$ cat config.mk
export PLATFORM = asap7
export DESIGN_NAME = led_breathe
export DESIGN_NICKNAME = d
export VERILOG_FILES = /design/src/rtl/led_breathe.sv
export SDC_FILE = /design/constraint.sdc
export NUM_CORES = 1
export LEC_CHECK = 0
export ABC_AREA = 0
export BUFFER_PORTS_ARGS = -buffer_cell BUFx2_ASAP7_75t_R
export CORE_ASPECT_RATIO = 1.75
export CORE_MARGIN = 1.5
export CORE_UTILIZATION = 48
export CORNER = TC
export DETAILED_ROUTE_END_ITERATION = 8
export PLACE_DENSITY = 0.82
export SYNTH_ARGS = -nofsm -noshare
export SYNTH_HDL_FRONTEND = slang
export SYNTH_SLANG_ARGS = --single-unit
$ cat constraint.sdc
# times in ps, capacitances in fF
create_clock -name CLK -period 280 [get_ports CLK]
set_input_delay 56 -clock CLK [delete_from_list [all_inputs] [get_ports CLK]]
set_output_delay 56 -clock CLK [all_outputs]
set_load 5 [all_outputs]
$ cat src/rtl/led_breathe.sv
// LED "breathing" driver: free-running PWM counter whose duty ramps up, holds,
// ramps down and holds again, advancing one step per requested tick at period boundaries.
module led_breathe #(
  parameter int unsigned PWM_BITS   = 8,
  parameter int unsigned STEP       = 1,
  parameter int unsigned HOLD_TICKS = 16
) (
  input  logic                CLK,
  input  logic                RESETN,
  input  logic                EN,
  input  logic                TICK,
  output logic                LED,
  output logic [PWM_BITS-1:0] LEVEL,
  output logic                DIR,
  output logic                WRAP
);

  localparam logic [1:0] S_RAMP_UP   = 2'd0;
  localparam logic [1:0] S_HOLD_HIGH = 2'd1;
  localparam logic [1:0] S_RAMP_DOWN = 2'd2;
  localparam logic [1:0] S_HOLD_LOW  = 2'd3;

  localparam logic [PWM_BITS-1:0] LVL_MAX = {PWM_BITS{1'b1}};
  localparam logic [PWM_BITS:0]   STEP_X  = (PWM_BITS+1)'(STEP);
  localparam logic [8:0]          HOLD_X  = 9'(HOLD_TICKS);

  logic [PWM_BITS-1:0] cnt_q, cnt_d;
  logic [PWM_BITS-1:0] level_q, level_d;
  logic [1:0]          state_q, state_d;
  logic [7:0]          hold_q, hold_d;
  logic                pending_q, pending_d;
  logic                led_q, led_d;

  logic                wrap;
  logic                apply;
  logic [PWM_BITS:0]   sum_up;
  logic [8:0]          hold_inc;

  assign wrap     = EN && (cnt_q == LVL_MAX);
  // A tick arriving in the wrap cycle itself is honoured immediately.
  assign apply    = wrap && (pending_q || TICK);
  assign sum_up   = {1'b0, level_q} + STEP_X;
  assign hold_inc = {1'b0, hold_q} + 9'd1;

  always_comb begin
    cnt_d     = EN ? cnt_q + 1'b1 : '0;
    pending_d = EN && !wrap && (pending_q || TICK);
    led_d     = EN && (cnt_q < level_q);
    level_d   = level_q;
    state_d   = state_q;
    hold_d    = hold_q;
    if (apply) begin
      case (state_q)
        S_RAMP_UP: begin
          if (sum_up >= {1'b0, LVL_MAX}) begin
            level_d = LVL_MAX;
            hold_d  = '0;
            state_d = S_HOLD_HIGH;
          end else begin
            level_d = sum_up[PWM_BITS-1:0];
          end
        end
        S_HOLD_HIGH: begin
          if (hold_inc >= HOLD_X) begin
            hold_d  = '0;
            state_d = S_RAMP_DOWN;
          end else begin
            hold_d = hold_inc[7:0];
          end
        end
        S_RAMP_DOWN: begin
          // Compare in the widened domain so a STEP above LEVEL never underflows.
          if ({1'b0, level_q} <= STEP_X) begin
            level_d = '0;
            hold_d  = '0;
            state_d = S_HOLD_LOW;
          end else begin
            level_d = level_q - STEP_X[PWM_BITS-1:0];
          end
        end
        default: begin
          if (hold_inc >= HOLD_X) begin
            hold_d  = '0;
            state_d = S_RAMP_UP;
          end else begin
            hold_d = hold_inc[7:0];
          end
        end
      endcase
    end
  end

  always_ff @(posedge CLK or negedge RESETN) begin
    if (!RESETN) begin
      cnt_q     <= '0;
      level_q   <= '0;
      state_q   <= S_RAMP_UP;
      hold_q    <= '0;
      pending_q <= 1'b0;
      led_q     <= 1'b0;
    end else begin
      cnt_q     <= cnt_d;
      level_q   <= level_d;
      state_q   <= state_d;
      hold_q    <= hold_d;
      pending_q <= pending_d;
      led_q     <= led_d;
    end
  end

  assign LED   = led_q;
  assign LEVEL = level_q;
  assign DIR   = (state_q == S_RAMP_UP) || (state_q == S_HOLD_HIGH);
  assign WRAP  = wrap;

endmodule

Word level (Yosys, flattened, before mapping)
Cells that the tools add are included.

Memory bits (read-only): 0. RAM bits: 0. Latch bits: 0. Memories kept: 0. Register bits: 28. Word-level logic and storage cells: 47.

Shift operators: 0. Order comparisons: 4. Add/subtract/negate cells: 4. Equal/unequal tests: 6. Bitwise operators: 0. Reductions and logical operators: 14. Muxes and demuxes: 13. Multipliers: 0. Divide/modulo/power cells: 0.

Operators by type and width (number): $mux W8 (6); $pmux W8 S2 (2); $add A8 B1 Y9 const B (2); $ge A9 B5 Y1 const B (1); $ge A9 B8 Y1 const B (1); $add A8 B1 Y8 const B (1); $eq A8 B8 Y1 const B (1); $le A8 B1 Y1 const B (1); $lt A8 B8 Y1 (1); $mux W2 (4); $sub A8 B1 Y8 const B (1); $ne A2 B2 Y1 const B (3); $pmux W2 S3 (1); $logic_and A1 B1 Y1 (5); $reduce_and A5 Y1 (1); $reduce_and A3 Y1 (1); $reduce_bool A3 Y1 (1); $eq A2 B1 Y1 const B (1); $eq A2 B2 Y1 const B (1); $logic_not A2 Y1 (1); $logic_or A1 B1 Y1 (2); $reduce_and A2 Y1 (1); $reduce_bool A2 Y1 (1); $logic_not A1 Y1 (1).

Logic depth before layout (Yosys ltp)
Gate-level depths: netlist (run 1).

Word-level depth: 5. Mapped depth: 7.

Worst setup path after synthesis (run 1)
Ideal clock, no wire load.

Kind: register to register. Start: reg level_q[5] (netlist: LEVEL[5]). End: reg hold_q[2]. Period minus slack after synthesis: 280.9 ps. Slack: -0.9 ps. Arrival: 262.5 ps. Stages on the path, launching flop included: 8. Path through: DFFASRHQNx1 BUFx6f AND4x2 AO211x2 AND4x1 BUFx6f AND4x1 OR3x2.

Word-level cells in the longest chain between the ends: 4. Elaborated cells on any way between the ends: 6. Those cells by class: 1 x add/sub; 2 x order compare; 2 x eq/ne; 1 x reduce/logical.

Ends and longest elaborated chain: from (decl) (line 28) `logic [PWM_BITS-1:0] level_q, level_d;`; from (signal assigned) (line 103) `level_q <= level_d;`; $add A8 B1 Y9 (line 42) `assign sum_up = {1'b0, level_q} + STEP_X;`; $ge A9 B8 Y1 (line 55) `if (sum_up >= {1'b0, LVL_MAX}) begin`; $ne A2 B2 Y1 (no source line); $reduce_and A3 Y1 (no source line) *; to (signal assigned) (line 105) `hold_q <= hold_d;`; to (decl) (line 30) `logic [7:0] hold_q, hold_d;`.

Every way passes the cells marked *; elsewhere a longest branch is shown, timed or not. A chain may end at the register's enable or synchronous reset.

Worst setup path in the final report (run 1)
Start: reg cnt_q[1]. End: out WRAP.

Word-level cells in the longest chain between the ends: 2.

Ends and longest elaborated chain: from (decl) (line 27) `logic [PWM_BITS-1:0] cnt_q, cnt_d;`; from (signal assigned) (line 102) `cnt_q <= cnt_d;`; $eq A8 B8 Y1 (line 39) `assign wrap = EN && (cnt_q == LVL_MAX);`; $logic_and A1 B1 Y1 (line 39); to (decl) (line 15) `output logic WRAP`.

Every way passes these cells.

==> qor.yml, run 1 <==
layout_commonest_cell: "BUFx3"
crit_slowest_cell: "DFFASRHQNx1"
hold_buffers: 0
clock.fmax_ghz: 3.54
cts_tree: "done"
drc: 0
placementRows: 34
h-tree-depth: 1
slew_violations: 0
worstSetupEndpointType: "output port"
yosysWarnings: 1
p_leak_nw: 30.4
wl_per_cell_um: 1.61
ios: 15
ys_seq_elements: 24
start_util: 0.502
placement.io_buffers: 14
period_minus_slack_ps: 282
critPathRequiredTime_ps: 224
rsz0062_at_grt: "true"
cts_root_buffer: "BUFx2"
synth.distinct_cells: 41
min_path_type: "in2async"
grt_pass1_wl_um: 835
viasPerCell: 6.22
peakVddDrop_mv: 2.61
grt_pass1_vias: 1796
dieArea_sq_um: 106
power_density_mw_per_mm2: 4490
drive_above_1_share: 0.386
critical_path.max_stage_delay_ps: 69
n_antenna_cell: 0
die_w_um: 8.44
cts-buffers-inserted: 3
ys_seq_area_frac: 0.366
path_cells: "OR4x2 -> NOR2x2 -> AND2x4 -> BUFx6f"
cp-startpoint: "cnt_q[1]"
first_pass_iters: 3
slew_headroom: 0.675
path_class: "reg2out"
gr-total-overflow: 0
crit_path_start_kind: "flip-flop"
yosys.area.top_type: "DFFASRHQNx1"
instances_no_fill: 322
fin_skew_ps: 5.39
dp.cells: 309
place.gp.congestion: 0.502
grt_usage: 0.0619
outcome: "finished, violations left"
pre_cts_ws_ps: 5.94
first_iter_violations: 19
yosys-top-cells-area: "DFFASRHQNx1 37%, AO21x1 6.0%, INVx1 4.7%, NAND2x1 4.6%, AND3x1 3.5%"
clk_latency_ps: 51
core_area_sq_um: 49.6
synthArstFlopShare: 1.00
setup_viol: 2
finalCritPeriodShare: 1.01
critPathArrivalTime_ps: 226
clock-sinks: 24
routed_wirelength_um: 520
syn_area_sq_um: 24.9
place_area_sq_um: 29.9
final_antenna_net_count: 0
syn_avg_cell_area_sq_um: 0.132
postLayoutCellArea_sq_um: 31.4
clk_path_buf_depth: 2
cp_max_fo: 2
final_cell_mix: "39 x BUFx3, 26 x INVx1, 24 x DFFASRHQNx1, 24 x TIEHIx1, 17 x AO21x1"
cp_top_family: "simple AND/OR/NAND/NOR gates"
area_delta_synth_final_pct: 26.1
vias: 2002
cap_violations: 0
post_synth_inst_count: 189
synthFlopType: "DFFASRHQNx1"
timing.rr.start: "cnt_q[1]"
post-dp-hpwl_um: 405
nNetsFinal: 259
die_h_um: 12.5
violations: "setup timing"
critical_path_buf_inv_count: 1
clk_pin_slew_ps: 39
hold_viol_final: 0
grt_max_degree: 25
fin_ws_ps: -2.42
worst_pin_slew_ps: 104
synth_top_cell_area_share: 0.366
## synth_stat cells (5+ instances only)
master and count:
INVx1 27, DFFASRHQNx1 24, AO21x1 17, NAND2x1 13
AND3x1 10, AND2x2 8, NOR2x1 8, OAI21x1 7
OR3x1 7, BUFx6f 6, AND4x1 5, OA211x2 5
OA21x2 5, OR4x1 5
## metal layers
| metal | wire [um] | vias up | track usage |
|---|---|---|---|
| M7 | 0 | - | 0 |
| M6 | 0 | 0 | 0 |
| M5 | 20 | 0 | 0.0219 |
| M4 | 34 | 18 | 0.00597 |
| M3 | 310 | 119 | 0.153 |
| M2 | 155 | 1098 | 0.113 |
| M1 | - | 767 | - |
## repair_timing
item,in CTS,in global routing
endpoints found under the setup margin,1,11
pin swaps,1,2
setup buffers,2,7
gates resized for setup,5,10
## cells by family after synthesis
group,synth area share
simple gates,0.261
compound gates,0.243
buf+inv,0.103
flops,0.366
xor+xnor,0.0258
other cells,0.00176
## state kept, by name, summed over array words and instances, names as in the netlist
signal,flops
LEVEL,8
cnt_q,8
hold_q,4
state_q,2
LED,1
pending_q,1
## path summary, 6_finish.rpt
kind / end / slack (ps) / depth (start not counted)
setup / recovery: WRAP / -2 / 4
min in group CLK: cnt_q[4] / 43 / 3
hold / removal: pending_q / 13 / 1
setup reg to reg: LEVEL[1] / -1 / 7
max in group asynchronous: cnt_q[6] / 240 / 1
hold reg to reg: hold_q[0] / 71 / 1
## power breakdown
| group | internal [mW] | total (mW) | switching, mW | leakage [nW] |
|---|---|---|---|---|
| combinational | 0.00659 | 0.0165 | 0.00987 | 26.0 |
| clock | 0.0231 | 0.0537 | 0.0306 | 0.443 |
| sequential | 0.0701 | 0.0709 | 0.000770 | 4.04 |
| total | 0.0998 | 0.141 | 0.0412 | 30.4 |
## metrics by stage
stage          utilization  hold WS (ps)  TNS (ps)  power (mW)
2_1_floorplan            -          34.8    -0.125      0.0835
3_3_place_gp         0.603          72.8         0      0.0889
3_5_place_dp         0.603          72.4         0      0.0891
4_1_cts              0.617          13.9     -9.23       0.141
5_1_grt              0.633          12.6     -55.8       0.145
6_report             0.633          12.9     -3.47       0.141
## worst reg2reg max path, stage delays in order (launching register included)
cell         delay (ps)
DFFASRHQNx1          69
OR4x2                54
NOR2x2               15
BUFx3                26
AND3x2               36
BUFx3                23
AND3x1               25
OR4x1                18
## area by class of cell
class / instances / area [sq um]
Fill cell: 285 / 18.2
Multi-Input combinational cell: 125 / 13.3
Sequential cell: 24 / 9.10
Timing Repair Buffer: 50 / 4.40
Tap cell: 68 / 1.98
Inverter: 27 / 1.20
Tie cell: 24 / 1.05
Clock buffer: 4 / 0.394
Power figures use the tool's default switching activity.
==> inputs of run 2 (changes only) <==
CELL_PAD_IN_SITES_DETAIL_PLACEMENT = 1   (was default)
CELL_PAD_IN_SITES_GLOBAL_PLACEMENT = 2   (was default)
CORE_UTILIZATION = 36   (was 48)
PLACE_DENSITY = 0.88   (was 0.82)
==> run 2 against run 1 <==
The flow still finishes with violations (setup timing). Critical path depth did not move. Combinational power barely moved. Fmax decreased by 2.6%. Clock power decreased by 5.8%. Count of clock-buffer cells in the layout shrank 1. Final area up 1.8%. Via count fell by 3.6%. Total power down 2.2%. Sequential share of layout area down 0.50 points.
==> qor.yml, run 2 (synthesis gave the netlist of run 1 again) <==
grt_max_degree: 25  # unchanged
first_iter_violations: 34  # was 19
cts-buffers-inserted: 3  # unchanged
routed_wirelength_um: 603  # was 520 um
place_area_sq_um: 30.7  # was 29.9 sq um
setup_tns_ps: -11.0  # was -3.47 ps
drive_above_1_share: 0.387  # was 0.386
peakVddDrop_mv: 1.57  # was 2.61 mV
die_h_um: 14.0  # was 12.5 um
min_path_type: "in2async"  # unchanged
power_density_mw_per_mm2: 4320  # was 4490 mW/mm^2
clk_path_buf_depth: 2  # unchanged
dieArea_sq_um: 130  # was 106 sq um
placementRows: 40  # was 34
clock-sinks: 24  # unchanged
combPwrFrac: 0.118  # was 0.117
hold_viol_final: 0  # unchanged
critical_path.max_stage_delay_ps: 64  # was 69 ps
drc: 0  # unchanged
slew_violations: 0  # unchanged
p_clk_frac: 0.366  # was 0.381
power_frac_seq: 0.516  # was 0.503
whs_ps: 15.1  # was 12.9 ps
clock.fmax_ghz: 3.45  # was 3.54 GHz
path_class: "reg2out"  # unchanged
worst_pin_slew_ps: 109  # was 104 ps
switching_share: 0.300  # was 0.292
layout_commonest_cell: "BUFx3"  # unchanged
violations: "setup timing"  # unchanged
path_depth: 4  # unchanged
instances_no_fill: 336  # was 322
dp.cells: 326  # was 309
place.gp.congestion: 0.532  # was 0.502
worstSetupEndpointType: "output port"  # unchanged
die_w_um: 9.29  # was 8.44 um
path_cells: "OR4x2 -> NOR2x2 -> AND2x4 -> BUFx6f"  # unchanged
final_cell_mix: "38 x BUFx3, 27 x INVx1, 24 x DFFASRHQNx1, 24 x TIEHIx1, 17 x AO21x1"  # was 39 x BUFx3, 26 x INVx1, 24 x DFFASRHQNx1, 24 x TIEHIx1, 17 x AO21x1
cap_violations: 0  # unchanged
cts_tree: "done"  # unchanged
post-dp-hpwl_um: 477  # was 405 um
switchingPower_mw: 0.0414  # was 0.0412 mW
ios: 15  # unchanged
area_delta_synth_final_pct: 28.4  # was 26.1%
grt_pass1_vias: 2011  # was 1,796
slew_headroom: 0.659  # was 0.675
clk_latency_ps: 54  # was 51 ps
vias: 1930  # was 2,002
fin_total_pwr_mw: 0.138  # was 0.141 mW
start_util: 0.368  # was 0.502
worstRegToRegCells: 7  # unchanged
grt_usage: 0.0572  # was 0.0619
viasPerCell: 5.74  # was 6.22
fin_ws_ps: -10.1  # was -2.42 ps
fin_skew_ps: 2.46  # was 5.39 ps
finalCritPeriodShare: 1.04  # was 1.01
cp_max_fo: 5  # was 2
critical_path_buf_inv_count: 1  # unchanged
critPathArrivalTime_ps: 234  # was 226 ps
final_antenna_net_count: 0  # unchanged
core_area_sq_um: 67.7  # was 49.6 sq um
cp_top_family: "simple AND/OR/NAND/NOR gates"  # unchanged
wl_per_cell_um: 1.79  # was 1.61 um
internal_power_mw: 0.0966  # was 0.0998 mW
first_pass_iters: 3  # unchanged
nNetsFinal: 262  # was 259
rsz0062_at_grt: "true"  # unchanged
period_minus_slack_ps: 290  # was 282 ps
crit_slowest_cell: "DFFASRHQNx1"  # unchanged
grt_pass1_wl_um: 947  # was 835 um
placement.io_buffers: 14  # unchanged
setup_viol: 2  # unchanged
critPathRequiredTime_ps: 224  # about the same
gr-total-overflow: 0  # unchanged
cts_root_buffer: "BUFx4"  # was BUFx2
postLayoutCellArea_sq_um: 31.9  # was 31.4 sq um
outcome: "finished, violations left"  # unchanged
crit_path_start_kind: "flip-flop"  # unchanged
hold_buffers: 0  # unchanged
p_leak_nw: 30.7  # was 30.4 nW
n_antenna_cell: 0  # unchanged
clk_pin_slew_ps: 25  # was 39 ps
h-tree-depth: 1  # unchanged
## run 2: cell types whose count changed in the layout (fill, tap and decap cells not counted), sizes merged
cell	previous run	this run
BUF	54	56
## run 2: final timing paths
| path | startpoint | to | slack, ps |
|---|---|---|---|
| min | RESETN | LEVEL[0] | 15 |
| min reg2reg | hold_q[0] | hold_q[0] | 77 |
| max reg2reg | cnt_q[3] | state_q[1] | -0.9 |
| min in group CLK | EN | cnt_q[7] | 44 |
| max | cnt_q[0] | WRAP | -10 |
| max in group asynchronous | RESETN | LEVEL[6] | 241 |
## run 2: layout make-up
cell class	instances	area (sq um)
Clock buffer	3	0.306
Fill cell	494	35.7
Inverter	27	1.18
Multi-Input combinational cell	125	13.4
Sequential cell	24	9.10
Tap cell	80	2.33
Tie cell	24	1.05
Timing Repair Buffer	53	4.61
## run 2: repair_timing
item	4_1_cts	5_1_grt
setup buffers	1	6
pin swaps	3	1
gates cloned	0	0
endpoints found under the setup margin	4	15
resized for setup	6	3
## run 2: metal layers
layer  GRT usage  routed length (um)  up-vias
M1             -                   -      772
M2        0.0882                 177     1090
M3         0.152                 387       51
M4       0.00993                  17       17
M5        0.0211                  20        0
M6             0                   0        0
M7             0                   0        -
## run 2: through the flow
stage | setup slack (ps) | utilization
2_1_floorplan | -0.125 | -
3_3_place_gp | 5.27 | 0.454
3_5_place_dp | -0.0903 | 0.454
4_1_cts | -15.0 | 0.462
5_1_grt | -16.6 | 0.472
6_report | -10.1 | 0.472
## run 2: power groups by stage
stage	sequential, mW	combinational (mW)	clock (mW)
2_1_floorplan	0.0741	0.00940	0
3_3_place_gp	0.0735	0.0155	0
3_5_place_dp	0.0736	0.0158	0
4_1_cts	0.0713	0.0158	0.0514
5_1_grt	0.0713	0.0175	0.0546
6_report	0.0712	0.0162	0.0506
==> inputs of run 3 (changes only) <==
CORE_UTILIZATION = 43   (was 36)
PLACE_DENSITY = 0.95   (was 0.88)
TNS_END_PERCENT = 5   (was default)
clock period = 350 ps   (was 280 ps; I/O delays follow)
==> run 3 against run 2 <==
The run now ends clean. Critical endpoint unchanged. Die area is 12% lower. Non-clock buffer count down 27. Flip-flop and latch count is the same. Largest power group unchanged.
==> qor.yml, run 3 (synthesis gave the netlist of run 1 again) <==
wl_per_cell_um: 1.72  # was 1.79 um
grt_pass1_wl_um: 839  # was 947 um
power_density_mw_per_mm2: 3890  # was 4320 mW/mm^2
core_area_sq_um: 55.6  # was 67.7 sq um
peakVddDrop_mv: 1.93  # was 1.57 mV
ios: 15  # unchanged
outcome: "finished clean"  # was finished, violations left
clk_path_buf_depth: 2  # unchanged
grt_max_degree: 25  # unchanged
fin_skew_ps: 5.09  # was 2.46 ps
clock.fmax_ghz: 3.04
clk_pin_slew_ps: 41  # was 25 ps
slew_violations: 0  # unchanged
first_pass_iters: 3  # unchanged
critPathRequiredTime_ps: 280  # was 224 ps
n_antenna_cell: 0  # unchanged
critical_path_buf_inv_count: 1  # unchanged
grt_pass1_vias: 1833  # was 2,011
final_antenna_net_count: 0  # unchanged
dieArea_sq_um: 114  # was 130 sq um
die_w_um: 8.75  # was 9.29 um
gr-total-overflow: 0  # unchanged
cts_tree: "done"  # unchanged
nNetsFinal: 235  # was 262
path_class: "reg2out"  # unchanged
cp_top_family: "simple AND/OR/NAND/NOR gates"  # unchanged
layout_commonest_cell: "INVx1"  # was BUFx3
drive_above_1_share: 0.309  # was 0.387
finalCritPeriodShare: 0.940
h-tree-depth: 1  # unchanged
cp_max_fo: 6  # was 5
hold_buffers: 0  # unchanged
start_util: 0.447  # was 0.368
post-dp-hpwl_um: 409  # was 477 um
setup_tns_ps: 0  # was -11.0 ps
rsz0062_at_grt: "false"  # was true
first_iter_violations: 24  # was 34
grt_usage: 0.0569  # was 0.0572
hold_viol_final: 0  # unchanged
place.gp.congestion: 0.550  # was 0.532
p_leak_nw: 24.5  # was 30.7 nW
routed_wirelength_um: 519  # was 603 um
cap_violations: 0  # unchanged
period_minus_slack_ps: 329
whs_ps: 27.7  # was 15.1 ps
crit_path_start_kind: "flip-flop"  # unchanged
path_cells: "OR4x2 -> NOR2x2 -> AND2x2 -> BUFx2"  # was OR4x2 -> NOR2x2 -> AND2x4 -> BUFx6f
worst_pin_slew_ps: 108  # was 109 ps
ctsResizeCount: 0  # was 6
slew_headroom: 0.661  # was 0.659
drc: 0  # unchanged
cts-buffers-inserted: 3  # unchanged
placementRows: 36  # was 40
critical_path.max_stage_delay_ps: 79  # was 64 ps
vias: 1824  # was 1,930
multi_input_area_sq_um: 13.2  # was 13.4 sq um
critPathArrivalTime_ps: 259  # was 234 ps
cts_root_buffer: "BUFx2"  # was BUFx4
final_cell_mix: "27 x INVx1, 24 x DFFASRHQNx1, 24 x TIEHIx1"  # was 38 x BUFx3, 27 x INVx1, 24 x DFFASRHQNx1, 24 x TIEHIx1, 17 x AO21x1
worstSetupEndpointType: "output port"  # unchanged
viasPerCell: 6.04  # was 5.74
clk_latency_ps: 51  # was 54 ps
crit_slowest_cell: "DFFASRHQNx1"  # unchanged
placement.io_buffers: 14  # unchanged
min_path_type: "in2async"  # unchanged
area_delta_synth_final_pct: 16.8  # was 28.4%
fillers: 431  # was 494
seq_area_sq_um: 9.10  # unchanged
setup_viol: 0  # was 2
die_h_um: 13.1  # was 14.0 um
clock-sinks: 24  # unchanged
[run 3: changes by cell type in the layout (fill, tap and decap cells not counted), sizes merged]
cell  delta
BUF     -26
[run 3: final timing paths]
kind	start	endpoint	slack, ps	cells after the start
max	cnt_q[2]	WRAP	21	4
min	RESETN	cnt_q[2]	28	1
max reg2reg	LEVEL[2]	hold_q[2]	34	5
min reg2reg	hold_q[0]	hold_q[0]	71	1
max in group asynchronous	RESETN	state_q[0]	296	1
min in group CLK	EN	cnt_q[7]	44	2
[run 3: per-stage QoR]
step	util	setup WS [ps]	area (sq um)	power [mW]	std cells
after floorplan	-	69.1	25.9	0.0668	212
after global placement	0.506	44.6	28.2	0.0697	292
after detailed placement	0.506	43.1	28.2	0.0698	292
after CTS	0.515	1.52	28.6	0.112	297
after global routing	0.523	11.4	29.1	0.117	302
final	0.523	21.1	29.1	0.113	302
[run 3: area by class of cell]
cell class | count | area share
clock buffer | 4 | 0.0135
multi-input combinational | 125 | 0.453
inverter | 27 | 0.0406
tap | 72 | 0.0722
tie | 24 | 0.0361
sequential | 24 | 0.313
timing repair buffer | 26 | 0.0712
[run 3: power by group]
part           internal, mW  total [mW]  switching (mW)
combinational       0.00496      0.0124         0.00738
sequential           0.0561      0.0569        0.000832
clock                0.0185      0.0438          0.0254
[run 3: timing repair]
action | in CTS | in global routing
cloned | 0 | 0
setup buffers | 1 | 5
endpoints found under the setup margin | 1 | 1
pin swaps | 0 | 2
[run 3: worst reg2reg max path: cells and delay by family (launching register included)]
family | cells | stage delay, ps
DFF | 1 | 94
and+or+nand+nor | 4 | 167
AOI/OAI and AO/OA | 1 | 43
[run 3: layer usage]
layer | vias to the layer above | wire length, um | GRT usage
M4 | 17 | 15 | 0.00714
M5 | 0 | 15 | 0.0198
M1 | 719 | - | -
M7 | - | 0 | 0
M3 | 48 | 314 | 0.142
M2 | 1040 | 173 | 0.102
M6 | 0 | 0 | 0
